[src/rtl/alu_pkg.sv]
// Op codes and controller state encoding shared by the ALU-sharing controller,
// its arbiter and the ALU that sits beside it.
package alu_pkg;

  localparam logic [5:0] ALU_OP_ADD = 6'b000000;
  localparam logic [5:0] ALU_OP_SUB = 6'b100010;
  localparam logic [5:0] ALU_OP_MUL = 6'b011000;
  localparam logic [5:0] ALU_OP_AND = 6'b100100;
  localparam logic [5:0] ALU_OP_OR  = 6'b100101;

  typedef enum logic [1:0] {
    IDLE = 2'd0,
    EXEC = 2'd1,
    RESP = 2'd2
  } ctrl_state_e;

  function automatic logic isMulOp(input logic [5:0] op);
    return op == ALU_OP_MUL;
  endfunction

endpackage

[src/rtl/rr_arb2.sv]
// Two-way round-robin arbiter: grants the only valid requester, or the one
// that did not win last time when both are valid. Purely combinational.
module rr_arb2 (
  input  logic       valid0_i,
  input  logic       valid1_i,
  input  logic       lastGrant_i,
  output logic [1:0] grant_o
);

  always_comb begin
    grant_o = 2'b00;
    if (valid0_i && valid1_i) begin
      grant_o = lastGrant_i ? 2'b01 : 2'b10;
    end else if (valid0_i) begin
      grant_o = 2'b01;
    end else if (valid1_i) begin
      grant_o = 2'b10;
    end
  end

endmodule

[src/rtl/alu_share_ctrl.sv]
// Shares one external ALU between two requesters: round-robin accept, operands
// held for the op's execute time, then a registered result pulse to the owner.
module alu_share_ctrl
  import alu_pkg::*;
#(
  parameter int MUL_CYCLES = 3,
  parameter int DATA_W     = 32
) (
  input  logic              Clk,
  input  logic              Reset,
  input  logic              Req0_Valid,
  input  logic [5:0]        Req0_Op,
  input  logic [DATA_W-1:0] Req0_A,
  input  logic [DATA_W-1:0] Req0_B,
  output logic              Req0_Ready,
  input  logic              Req1_Valid,
  input  logic [5:0]        Req1_Op,
  input  logic [DATA_W-1:0] Req1_A,
  input  logic [DATA_W-1:0] Req1_B,
  output logic              Req1_Ready,
  output logic              Rsp0_Valid,
  output logic              Rsp1_Valid,
  output logic [DATA_W-1:0] Rsp_Result,
  output logic              Rsp_Zero,
  output logic              Busy,
  output logic [5:0]        ALU_Control,
  output logic [DATA_W-1:0] ALU_A,
  output logic [DATA_W-1:0] ALU_B,
  input  logic [DATA_W-1:0] ALU_Result,
  input  logic              ALU_Zero
);

  localparam int MulEff = (MUL_CYCLES < 1) ? 1 : MUL_CYCLES;
  localparam int CntW   = (MulEff > 1) ? $clog2(MulEff) : 1;
  localparam logic [CntW-1:0] MulLoad = CntW'(MulEff - 1);

  ctrl_state_e       state_q, state_d;
  logic [CntW-1:0]   count_q, count_d;
  logic              lastGrant_q, lastGrant_d;
  logic              owner_q, owner_d;
  logic [5:0]        aluCtrl_q, aluCtrl_d;
  logic [DATA_W-1:0] aluA_q, aluA_d;
  logic [DATA_W-1:0] aluB_q, aluB_d;
  logic [DATA_W-1:0] rspResult_q, rspResult_d;
  logic              rspZero_q, rspZero_d;
  logic              rsp0Valid_q, rsp0Valid_d;
  logic              rsp1Valid_q, rsp1Valid_d;

  logic [1:0]        grant;
  logic              accept0, accept1;
  logic [5:0]        selOp;
  logic [DATA_W-1:0] selA, selB;

  rr_arb2 u_arb (
    .valid0_i    (Req0_Valid),
    .valid1_i    (Req1_Valid),
    .lastGrant_i (lastGrant_q),
    .grant_o     (grant)
  );

  always_ff @(posedge Clk) begin
    if (!Reset) begin
      state_q     <= IDLE;
      count_q     <= '0;
      lastGrant_q <= 1'b1;
      owner_q     <= 1'b0;
      aluCtrl_q   <= '0;
      aluA_q      <= '0;
      aluB_q      <= '0;
      rspResult_q <= '0;
      rspZero_q   <= 1'b0;
      rsp0Valid_q <= 1'b0;
      rsp1Valid_q <= 1'b0;
    end else begin
      state_q     <= state_d;
      count_q     <= count_d;
      lastGrant_q <= lastGrant_d;
      owner_q     <= owner_d;
      aluCtrl_q   <= aluCtrl_d;
      aluA_q      <= aluA_d;
      aluB_q      <= aluB_d;
      rspResult_q <= rspResult_d;
      rspZero_q   <= rspZero_d;
      rsp0Valid_q <= rsp0Valid_d;
      rsp1Valid_q <= rsp1Valid_d;
    end
  end

  assign accept0 = Req0_Valid && Req0_Ready;
  assign accept1 = Req1_Valid && Req1_Ready;
  assign selOp   = accept1 ? Req1_Op : Req0_Op;
  assign selA    = accept1 ? Req1_A  : Req0_A;
  assign selB    = accept1 ? Req1_B  : Req0_B;

  // The response pulse is registered out of the RESP cycle, so a reset taken
  // in EXEC or RESP drops the transaction before any pulse becomes visible.
  always_comb begin
    state_d     = state_q;
    count_d     = count_q;
    lastGrant_d = lastGrant_q;
    owner_d     = owner_q;
    aluCtrl_d   = aluCtrl_q;
    aluA_d      = aluA_q;
    aluB_d      = aluB_q;
    rspResult_d = rspResult_q;
    rspZero_d   = rspZero_q;
    rsp0Valid_d = (state_q == RESP) && !owner_q;
    rsp1Valid_d = (state_q == RESP) && owner_q;

    case (state_q)
      IDLE, RESP: begin
        if (accept0 || accept1) begin
          state_d     = EXEC;
          aluCtrl_d   = selOp;
          aluA_d      = selA;
          aluB_d      = selB;
          owner_d     = accept1;
          lastGrant_d = accept1;
          count_d     = isMulOp(selOp) ? MulLoad : '0;
        end else begin
          state_d = IDLE;
        end
      end
      EXEC: begin
        if (count_q != '0) begin
          count_d = count_q - CntW'(1);
        end else begin
          rspResult_d = ALU_Result;
          rspZero_d   = ALU_Zero;
          state_d     = RESP;
        end
      end
      default: state_d = IDLE;
    endcase
  end

  always_comb begin
    Busy       = (state_q == EXEC);
    Req0_Ready = (state_q != EXEC) && grant[0];
    Req1_Ready = (state_q != EXEC) && grant[1];
  end

  assign ALU_Control = aluCtrl_q;
  assign ALU_A       = aluA_q;
  assign ALU_B       = aluB_q;
  assign Rsp_Result  = rspResult_q;
  assign Rsp_Zero    = rspZero_q;
  assign Rsp0_Valid  = rsp0Valid_q;
  assign Rsp1_Valid  = rsp1Valid_q;

endmodule

[config.mk]
export PLATFORM = ihp-sg13g2
export DESIGN_NAME = alu_share_ctrl
export DESIGN_NICKNAME = d
export VERILOG_FILES = /design/src/rtl/alu_pkg.sv /design/src/rtl/rr_arb2.sv /design/src/rtl/alu_share_ctrl.sv
export SDC_FILE = /design/constraint.sdc
export NUM_CORES = 1
export LEC_CHECK = 0
export BUFFER_PORTS_ARGS = -buffer_cell sg13g2_buf_2
export CAP_MARGIN = 40
export CORE_AREA = 20 20 167 207
export DETAILED_ROUTE_END_ITERATION = 16
export DIE_AREA = 0 0 187 227
export PLACE_DENSITY = 0.71
export SLEW_MARGIN = 10
export SYNTH_ARGS = -nofsm -noshare
export SYNTH_HDL_FRONTEND = slang
export SYNTH_SLANG_ARGS = --single-unit
[constraint.sdc]
create_clock -name Clk -period 1.1 [get_ports Clk]
set_input_delay 0.22 -clock Clk [delete_from_list [all_inputs] [get_ports Clk]]
set_output_delay 0.22 -clock Clk [all_outputs]
set_load 0.005 [all_outputs]
======== Yosys cells after proc, flatten, opt, wreduce, memory -nomap -nowiden ========
Cells that the tools add are included.
operators by class
  add/subtract/negate cells ............... 1
  equality and inequality tests ........... 7
  multiplexer cells ....................... 14
  bitwise logic cells ..................... 1
  reduce and logical (&&, ||, !) cells .... 16
operators with widths
  operator             count
  $mux 32              2
  $mux 2               8
  $pmux 2 s2           2
  $logic_and 1x1->1    7
  $eq 6x5->1 const B   1
  $mux 6               1
  $ne 2x1->1 const B   2
  $ne 2x2->1 const B   2
  $reduce_and 2->1     2
  $reduce_bool 2->1    2
  $reduce_and 3->1     1
  $eq 2x1->1 const B   1
  $eq 2x2->1 const B   1
  $logic_not 2->1      1
  $reduce_or 2->1      1
  $sub 2x1->2 const B  1
  $logic_not 1->1      1
  $logic_or 1x1->1     1
  $mux 1               1
  $not 1->1            1
word-level totals
  bits in registers ....................... 111
  bits of input ports ..................... 177
  output and inout port bits .............. 108

======== Depth between registers and ports, before layout ========
Gate-level depths: netlist (run 1).
  depth after elaboration ................. 10
  depth in mapped cells ................... 8

======== By module ========
From an unflattened synthesis (run 1), not the netlist that was laid out.
second synthesis, totals
  cell total of the unflattened synthesis .. 675
  area total of the unflattened synthesis .. 12610.1 um^2
by module, submodules not included
  module          instances  cells each  area an instance (um^2)
  alu_share_ctrl  1          671         12577.4
  rr_arb2         1          4           32.7

======== Worst setup path after synthesis (run 1) ========
No wires, ideal clock.
  path type ............................... register to register
  start point ............................. register state_q[0]
  end point ............................... register rspResult_q[10] (netlist: Rsp_Result[10])
  library setup time ...................... 0.117 ns
  arrival time ............................ 0.793 ns
  required time ........................... 0.983 ns
  slack ................................... 0.190 ns
  cell stages (with the launch flop) ...... 9
  path buffers ............................ 3
  clock period less this slack ............ 0.910 ns
  cell sequence ........................... dfrbpq_1 > buf_8 > nand2b_2 > inv_4 > nand2_2 > buf_8 > buf_16 > mux2_1 > and2_1
on the way
  word-level cells in the longest chain between the ends .. 2
RTL lines
  what                               RTL line              RTL
  start: declaration                 alu_share_ctrl.sv:37  ctrl_state_e state_q, state_d;
  start signal: assignment           alu_share_ctrl.sv:75  state_q <= state_d;
  $eq 2x1->1                         -
  net Busy                           alu_share_ctrl.sv:25  output logic Busy,
  $reduce_and 2->1 (no source line)  -
  end signal: assignment             alu_share_ctrl.sv:82  rspResult_q <= rspResult_d;
  end: declaration                   alu_share_ctrl.sv:44  logic [DATA_W-1:0] rspResult_q, rspResult_d;
The timed path passes the listed nets, and every way through them passes these cells.
A chain may end at the register's enable or synchronous reset.

======== Worst setup path after layout (run 1) ========
  start point ............................. register state_q[1]
  end point ............................... output Req1_Ready
on the way
  word-level cells in the longest chain between the ends .. 2
RTL lines
  what               RTL line               RTL
  $ne 2x1->1         alu_share_ctrl.sv:140  Req1_Ready = (state_q != EXEC) && grant[1];
  $logic_and 1x1->1  alu_share_ctrl.sv:140
  end: declaration   alu_share_ctrl.sv:20   output logic Req1_Ready,
No other way between the ends.

==> results of run 1 <==
how the worst max path moves through the flow:
stage                     slack [ps]  cells past startpoint       start        endpoint
after global routing            -120                      5  state_q[1]      Req1_Ready
after global placement            30                      7  Req0_Valid       ALU_A[14]
final                            -40                      5  state_q[1]      Req1_Ready
after floorplan                  190                      8  state_q[0]  Rsp_Result[10]
after CTS                        -90                      5  state_q[1]      Req1_Ready
after detailed placement          -2                      7  Req0_Valid        ALU_A[9]
logic make-up after synthesis:
group	share of synthesized area [%]
and+or+nand+nor	12.5
other	0.0683
AOI/OAI and AO/OA	18.4
DFF	51.2
muxes	5.80
buffers and inverters	12.2
per-layer routing:
layer | part of all wire [%] | track usage (%) | vias to the layer above
Metal1 | - | - | 3128
Metal2 | 54 | 22.5 | 2564
Metal3 | 43 | 13.4 | 119
Metal4 | 2.5 | 0 | 0
Metal5 | 0 | 0 | -
flip-flops by register name (all words and copies together) (netlist names):
register	cells
ALU_A	32
count_q	2
Rsp1_Valid	1
Rsp_Result	32
ALU_Control	6
ALU_B	32
lastGrant_q	1
Rsp_Zero	1
state_q	2
Rsp0_Valid	1
owner_q	1
power groups by stage:
stage          Sequential [W]  Combinational, W  Clock, W
6_report              0.00602           0.00189   0.00333
4_1_cts               0.00602           0.00185   0.00341
5_1_grt               0.00605           0.00206   0.00355
3_3_place_gp          0.00606           0.00181         0
2_1_floorplan         0.00605          0.000864         0
3_5_place_dp          0.00607           0.00183         0
cells in the final DEF (no fill, tap or decap), drive strengths merged:
cell    count
a21oi      72
a22oi       1
and2       33
and3        2
buf       427
dfrbpq    111
inv        76
mux2       34
nand2       3
nand2b      4
nand3       4
nand3b      3
nand4      70
nor2        8
nor2b       1
nor4        2
o21ai     142
tiehi     111
critical path, stage by stage, from the launching register on:
cell,delay [ps]
dfrbpq_2,190
nand2b_2,90
and3_2,140
buf_8,80
buf_16,60
buf_8,60
stage by stage:
step	total power, W	hold slack, ps	util [%]	cells
after floorplan	0.00692	244	-	741
after global placement	0.00787	269	56.3	1076
after detailed placement	0.00790	274	56.3	1076
after CTS	0.0113	130	59.3	1099
after global routing	0.0117	139	59.9	1104
final	0.0112	159	59.9	1104
final cells by class:
| class | count | area, µm² |
|---|---|---|
| clock buffers | 17 | 749 |
| clock inverters | 1 | 5.44 |
| fillers | 1411 | 10700 |
| inverters | 75 | 414 |
| multi-input cells | 379 | 3890 |
| flip-flops and latches | 111 | 5440 |
| tie cells | 111 | 806 |
| repair buffers | 410 | 4590 |
repair_timing:
item | in CTS | in global routing
hold endpoints to repair | 0 | 0
setup endpoints to repair | 2 | 97
pin swaps | 2 | 15
resized for setup | 4 | 22
setup buffers | 5 | 5
==> results.sh, run 1 <==
export IMPL_status="finished, violations left"
export IMPL_violations="max-fanout violations, negative setup slack"
export IMPL_ys_top_cells_by_count="o21ai_1, dfrbpq_1, inv_1, a21oi_1, nand4_1"
export IMPL_cts_buffer_depth=2
export IMPL_final_nets=1282
export IMPL_relSlewSlack_pct=93.3
export IMPL_vias=5811
export IMPL_grt_max_degree=17
export IMPL_hold_buffers=0
export IMPL_ys_types=27
export IMPL_wl_metal3_um=12300
export IMPL_insertion_delay_ps=300
export IMPL_path_class="flop to primary output"
export IMPL_clock_sinks=111
export IMPL_synth_ff_type="dfrbpq_1"
export IMPL_start_kind="flop"
export IMPL_syn_area_um2=10600
export IMPL_die_area_um2=42400
export IMPL_yosysMostFrequentCell="o21ai_1"
export IMPL_drc=0
export IMPL_worst_slew_pin_slew_ps=169
export IMPL_p_per_area_nw_per_um2=707
export IMPL_cap_violations=0
export IMPL_ant_nets=0
export IMPL_comb_power_share_pct=16.8
export IMPL_drv_fanout=1
export IMPL_grt_pass1_vias=5907
export IMPL_dp_worst_setup_slack_ps=-1.56
export IMPL_initial_core_util_pct=40.0
export IMPL_die_y_um=227
export IMPL_rrSetupSlack_ps=-20
export IMPL_finish_instance_area_um2=15900
export IMPL_fin_skew_ps=3.55
export IMPL_p_sw_w=0.00210
export IMPL_hold_depth=3
export IMPL_core_um2=26600
export IMPL_wl_metal4_um=718
export IMPL_cts_made_buffers=17
export IMPL_syn2layout_area_growth_pct=49.6
export IMPL_leakagePower_nw=793
export IMPL_drt_wirelength_per_cell_um=25.8
export IMPL_reg2reg_depth=9
export IMPL_cts_htree_levels=4
export IMPL_gp_congestion=0.585
export IMPL_p_int_w=0.00913
export IMPL_yosys_warnings=1
export IMPL_swShare_pct=18.7
export IMPL_synth_cells=631
export IMPL_place_area_um2=15000
export IMPL_path_clk_slew_ps=30
export IMPL_reg2reg_to="Rsp_Result[3]"
export IMPL_taps=0
export IMPL_portBuffers=284
export IMPL_peakVddDrop_mv=8.69
export IMPL_dp_hpwl_um=23900
export IMPL_avgSynthCellArea_um2=16.8
export IMPL_viasPerCell=5.26
export IMPL_cts_tree="done"
export IMPL_max_freq_mhz=874
export IMPL_core_rowCount=48
export IMPL_firstDrtPassIters=4
export IMPL_hp_start="Req0_A[3]"
export IMPL_wl_metal2_um=15400
export IMPL_required_ps=880
export IMPL_rsz0062_at_grt="yes"
export IMPL_sequentialPowerShare_pct=53.6
export IMPL_grt_pass1_wl_um=41500
export IMPL_finalWorstSetupSlack_ps=-43.9
export IMPL_antenna_found_initial=0
export IMPL_crit_path_end_kind="primary output"
export IMPL_clkPwrFrac_pct=29.6
export IMPL_hold_path_class="primary input to flop"
export IMPL_overflow=0
export IMPL_drv_slew=0
export IMPL_finalHoldViolCount=0
export IMPL_antennaDiodeCount=0
export IMPL_yosys_register_bits=111
export IMPL_whs_endpoint="ALU_A[3]"
export IMPL_drt_wl_total_um=28500
export IMPL_io_pins=285
export IMPL_setup_viol=30
export IMPL_crit_fanout=3
export IMPL_arrival_ps=920
export IMPL_synthTopCellsByArea="dfrbpq_1, o21ai_1, nand4_1"
export IMPL_drt_iter0_drc=225
export IMPL_fin_crit_ps=1140
export IMPL_synth_top_area_share_pct=51.2
export IMPL_fin_crit_sh_pct=104
export IMPL_synth_seq_area_share_pct=51.2
export IMPL_drive_above_1_share_pct=35.3
export IMPL_grt_usage_pct=8.77
export IMPL_fin_setup_tns_ps=-302
export IMPL_synth_largest_area_cell="dfrbpq_1"
export IMPL_worstReg2RegStart="state_q[1]"
export IMPL_root_buffer="buf_8"
export IMPL_fp_dieW_um=187
Note: power is estimated with default switching activity, not from simulation.
==> run 2: changes to the inputs <==
--- a/config.mk
+++ b/config.mk
@@ -8,6 +8,7 @@
 export BUFFER_PORTS_ARGS = -buffer_cell sg13g2_buf_2
 export CAP_MARGIN = 40
 export CORE_AREA = 20 20 167 207
+export CTS_BUF_LIST = sg13g2_buf_2 sg13g2_buf_4 sg13g2_buf_8
 export DETAILED_ROUTE_END_ITERATION = 16
 export DIE_AREA = 0 0 187 227
 export PLACE_DENSITY = 0.71
==> run 2 against run 1 <==
- the flow finishes with violations (max-fanout violations)
- core utilization decreased by 1.4 points
- clock-buffer cell count unchanged
- routed wire length increased by 0.37%
- setup slack improved by 49 ps
- sequential power about the same
- final cell count about the same
- first-iteration DRC count increased by 10%
- combinational power about the same
- critical endpoint is now Rsp_Result[9]
- total power decreased by 11%
- largest cell class unchanged
- hold slack improved by 65 ps
==> results.sh, run 2 (synthesis results as in run 1) <==
export IMPL_drt_wl_total_um=28600
export IMPL_start_kind="flop"
export IMPL_initial_core_util_pct=40.0
export IMPL_insertion_delay_ps=230
export IMPL_antenna_found_initial=0
export IMPL_portBuffers=284
export IMPL_grt_pass1_wl_um=41600
export IMPL_gp_congestion=0.585
export IMPL_crit_path_end_kind="flop"
export IMPL_cts_htree_levels=4
export IMPL_cts_buffer_depth=2
export IMPL_max_freq_mhz=913
export IMPL_viasPerCell=5.25
export IMPL_relSlewSlack_pct=93.4
export IMPL_cp_num_buf_inv=4
export IMPL_hp_start="Req0_A[3]"
export IMPL_clock_sinks=111
export IMPL_rsz0062_at_grt="yes"
export IMPL_drt_wirelength_per_cell_um=25.9
export IMPL_firstDrtPassIters=4
export IMPL_cts_made_buffers=17
export IMPL_final_nets=1281
export IMPL_finish_instance_area_um2=15500
export IMPL_dp_hpwl_um=23900
export IMPL_fin_crit_ps=1090
export IMPL_status="finished, violations left"
export IMPL_drt_iter0_drc=248
export IMPL_violations="max-fanout violations"
export IMPL_path_clk_slew_ps=30
export IMPL_fin_crit_sh_pct=99.5
export IMPL_taps=0
export IMPL_overflow=0
export IMPL_arrival_ps=1210
export IMPL_io_pins=285
export IMPL_antennaDiodeCount=0
export IMPL_holdWs_ps=223
export IMPL_crit_path_top_delay_cell="dfrbpq_2"
export IMPL_p_per_area_nw_per_um2=644
export IMPL_die_y_um=227
export IMPL_hold_buffers=0
export IMPL_worst_slew_pin_slew_ps=167
export IMPL_leakagePower_nw=805
export IMPL_core_um2=26600
export IMPL_required_ps=1210
export IMPL_finish_utilization_pct=58.5
export IMPL_peakVddDrop_mv=7.37
export IMPL_layout_common_cells="buf_2, o21ai_1, tiehi"
export IMPL_path_cells="nand2b_2, buf_2, inv_4, nand2_2, buf_8, buf_4, mux2_1, and2_1"
export IMPL_crit_fanout=8
export IMPL_fp_dieW_um=187
export IMPL_root_buffer="buf_8"
export IMPL_drive_above_1_share_pct=35.4
export IMPL_final_common_cell="buf_2"
export IMPL_grt_usage_pct=8.76
export IMPL_drc=0
export IMPL_fin_setup_tns_ps=0
export IMPL_drv_fanout=1
export IMPL_fillCellCount=1438
export IMPL_die_area_um2=42400
export IMPL_multi_input_area_um2=3890
export IMPL_core_rowCount=48
export IMPL_syn2layout_area_growth_pct=46.1
export IMPL_ant_nets=0
export IMPL_setup_viol=0
export IMPL_cap_violations=0
export IMPL_grt_pass1_vias=5937
export IMPL_grt_max_degree=17
export IMPL_crit_path_start="state_q[1]"
export IMPL_hold_path_class="primary input to flop"
export IMPL_sequential_cell_area_um2=5440
export IMPL_vias=5796
export IMPL_crit_path_max_incr_delay_ps=180
export IMPL_worstReg2RegStart="state_q[1]"
export IMPL_path_class="flop to flop"
export IMPL_place_area_um2=15000
export IMPL_fin_skew_ps=3.45
export IMPL_drv_slew=0
export IMPL_critPathTopFamily="buffers and inverters"
export IMPL_cts_tree="done"
export IMPL_finalHoldViolCount=0
run 2: cell types whose count changed in the layout (fill, tap and decap cells not counted), sizes merged:
cell,delta
buf,-1
run 2: layout make-up:
| cell class | instances | share of cell area, % |
|---|---|---|
| inverter | 75 | 2.66 |
| clock buffer | 17 | 2.58 |
| timing repair buffer | 409 | 29.4 |
| multi-input combinational | 379 | 25.1 |
| tie | 111 | 5.19 |
| sequential | 111 | 35.0 |
| clock inverter | 1 | 0.0351 |
run 2: timing repair:
item | 4_1_cts | 5_1_grt
pin swaps | 2 | 1
setup buffers | 4 | 5
resized for setup | 10 | 13
endpoints found under the setup margin | 5 | 90
run 2: where the power goes:
part | switching, W | internal, W
clock network | 0.000974 | 0.00113
registers | 0.000121 | 0.00589
logic | 0.000836 | 0.00104
total | 0.00193 | 0.00807
run 2: stage by stage:
stage	power [W]	instances	setup slack, ps
floorplan	0.00692	741	190
global placement	0.00787	1076	27.8
detailed placement	0.00790	1076	-1.56
CTS	0.0101	1098	-33.6
global route	0.0104	1103	-66.5
finish	0.0100	1103	5.05
run 2: metal layers:
layer,track usage (%),wire (µm),vias up
Metal3,13.5,12300,116
Metal5,0,8,-
Metal4,0,524,3
Metal1,-,-,3121
Metal2,22.4,15700,2556
run 2: worst reg2reg max path, delay by kind of cell (launching register included):
family,cells,stage delay [ps]
buffers and inverters,4,370
AND/OR/NAND/NOR,3,280
flip-flops,1,180
multiplexers,1,150
run 2: worst paths after layout:
path                                 endpoint  slack (ps)  cells past startpoint
worst max-delay path            Rsp_Result[9]           5                      8
worst min-delay path                 ALU_A[3]         220                      3
worst min register to register     Rsp0_Valid         290                      1
worst max register to register  Rsp_Result[9]           5                      8
==> run 3: changes to the inputs <==
--- a/config.mk
+++ b/config.mk
@@ -7,11 +7,12 @@
 export LEC_CHECK = 0
 export BUFFER_PORTS_ARGS = -buffer_cell sg13g2_buf_2
 export CAP_MARGIN = 40
-export CORE_AREA = 20 20 167 207
+export CORE_AREA = 20 20 210 166
 export CTS_BUF_LIST = sg13g2_buf_2 sg13g2_buf_4 sg13g2_buf_8
 export DETAILED_ROUTE_END_ITERATION = 16
-export DIE_AREA = 0 0 187 227
+export DIE_AREA = 0 0 230 186
 export PLACE_DENSITY = 0.71
+export SETUP_SLACK_MARGIN = 0.2
 export SLEW_MARGIN = 10
 export SYNTH_ARGS = -nofsm -noshare
 export SYNTH_HDL_FRONTEND = slang
==> run 3 against run 2 <==
- the run still ends with max-fanout violations unresolved
- register-to-register slack hardly changed
- highest routed layer is now Metal4
- global-route usage hardly changed
- largest cell class unchanged
- setup slack improved by 2.1 ps
==> results.sh, run 3 (synthesis results as in run 1) <==
export IMPL_violations="max-fanout violations"
export IMPL_cts_htree_levels=4
export IMPL_status="finished, violations left"
export IMPL_required_ps=880
export IMPL_crit_path_end_kind="primary output"
export IMPL_vias=5816
export IMPL_relSlewSlack_pct=93.1
export IMPL_antenna_found_initial=0
export IMPL_gp_congestion=0.606
export IMPL_finalHoldViolCount=0
export IMPL_io_pins=285
export IMPL_insertion_delay_ps=230
export IMPL_crit_path_start="state_q[1]"
export IMPL_drc=0
export IMPL_crit_path_max_incr_delay_ps=180
export IMPL_ant_nets=0
export IMPL_sequential_cell_area_um2=5440
export IMPL_grt_pass1_vias=6113
export IMPL_sequentialPowerShare_pct=60.8
export IMPL_worstReg2RegStart="state_q[1]"
export IMPL_start_kind="flop"
export IMPL_fp_dieW_um=230
export IMPL_dp_hpwl_um=24500
export IMPL_path_cells="nand2b_2, and3_2, buf_8, buf_16, buf_8"
export IMPL_final_nets=1271
export IMPL_cts_tree="done"
export IMPL_drt_wl_total_um=29400
export IMPL_fin_crit_sh_pct=99.3
export IMPL_multi_input_area_um2=3900
export IMPL_comb_power_share_pct=18.5
export IMPL_crit_fanout=3
export IMPL_drt_wirelength_per_cell_um=26.9
export IMPL_cp_num_buf_inv=3
export IMPL_drv_fanout=1
export IMPL_peakVddDrop_mv=10.2
export IMPL_die_y_um=186
export IMPL_fillCellCount=1487
export IMPL_portBuffers=284
export IMPL_antennaDiodeCount=0
export IMPL_clock_sinks=111
export IMPL_finish_utilization_pct=57.9
export IMPL_drive_above_1_share_pct=35.2
export IMPL_drv_slew=0
export IMPL_grt_pass1_wl_um=42100
export IMPL_hold_buffers=0
export IMPL_rsz0062_at_grt="yes"
export IMPL_grt_usage_pct=8.81
export IMPL_hp_start="Reset"
export IMPL_taps=0
export IMPL_finish_instance_area_um2=15300
export IMPL_path_clk_slew_ps=30
export IMPL_layout_common_cells="buf_2, o21ai_1, tiehi"
export IMPL_die_area_um2=42800
export IMPL_p_int_w=0.00803
export IMPL_core_um2=26500
export IMPL_p_per_area_nw_per_um2=647
export IMPL_place_area_um2=14400
export IMPL_cts_buffer_depth=2
export IMPL_root_buffer="buf_8"
export IMPL_hold_path_class="primary input to flop"
export IMPL_fin_crit_ps=1090
export IMPL_worst_slew_pin_slew_ps=174
export IMPL_arrival_ps=870
export IMPL_path_class="flop to primary output"
export IMPL_cpMostUsedCell="buf_8"
export IMPL_drt_iter0_drc=259
export IMPL_leakagePower_nw=800
export IMPL_p_sw_w=0.00191
export IMPL_swShare_pct=19.2
export IMPL_viasPerCell=5.32
export IMPL_critPathTopFamily="simple AND/OR/NAND/NOR gates"
export IMPL_core_rowCount=37
export IMPL_crit_path_top_delay_cell="dfrbpq_1"
export IMPL_overflow=0
export IMPL_fin_skew_ps=3.86
export IMPL_cts_made_buffers=17
export IMPL_cap_violations=0
export IMPL_final_common_cell="buf_2"
export IMPL_setup_viol=0
export IMPL_firstDrtPassIters=4
export IMPL_syn2layout_area_growth_pct=44.4
export IMPL_grt_max_degree=17
export IMPL_max_freq_mhz=915
export IMPL_clkPwrFrac_pct=20.8
export IMPL_initial_core_util_pct=40.1
run 3: power groups by stage:
stage / clock network, W / registers [W] / logic [W]
6_report: 0.00206 / 0.00603 / 0.00184
5_1_grt: 0.00228 / 0.00606 / 0.00200
4_1_cts: 0.00214 / 0.00603 / 0.00174
3_5_place_dp: 0 / 0.00608 / 0.00164
3_3_place_gp: 0 / 0.00607 / 0.00162
2_1_floorplan: 0 / 0.00605 / 0.000864
run 3: layout make-up:
class                      count  share of cell area, %
timing repair buffer         399                   28.6
tie                          111                   5.25
multi-input combinational    379                   25.4
clock buffer                  17                   2.61
sequential                   111                   35.4
inverter                      75                   2.70
clock inverter                 1                 0.0355
run 3: routing by layer:
metal | vias to the layer above | global-route usage (%) | routed length (µm)
Metal1 | 3104 | - | -
Metal2 | 2603 | 19.3 | 14300
Metal3 | 109 | 16.1 | 14600
Metal4 | 0 | 0.0622 | 518
Metal5 | - | 0 | 0
run 3: through the flow:
| stage | power, W | cells | hold slack (ps) | setup TNS (ps) | setup WS (ps) |
|---|---|---|---|---|---|
| after global routing | 0.0103 | 1093 | 198 | -436 | -51.9 |
| after floorplan | 0.00692 | 741 | 244 | 0 | 190 |
| after global placement | 0.00769 | 1060 | 254 | 0 | 9.13 |
| final | 0.00993 | 1093 | 210 | 0 | 7.18 |
| after detailed placement | 0.00772 | 1060 | 255 | -44.0 | -16.8 |
| after CTS | 0.00991 | 1084 | 197 | -0.858 | -0.858 |
run 3: final timing paths:
kind,slack (ps),depth (start not counted),endpoint
hold / removal,210,3,ALU_B[16]
setup reg to reg,20,8,ALU_B[23]
hold reg to reg,270,1,Rsp0_Valid
setup / recovery,7,5,Req1_Ready
run 3: tightest hold or removal path: stages:
cell and delay (ps):
buf_2 100, o21ai_1 50, a21oi_1 30
run 3: timing repair:
item	in CTS	in global routing
hold endpoints to repair	0	0
setup buffers	6	9
setup endpoints to repair	107	109
gates resized for setup	38	23
pin swaps	10	24
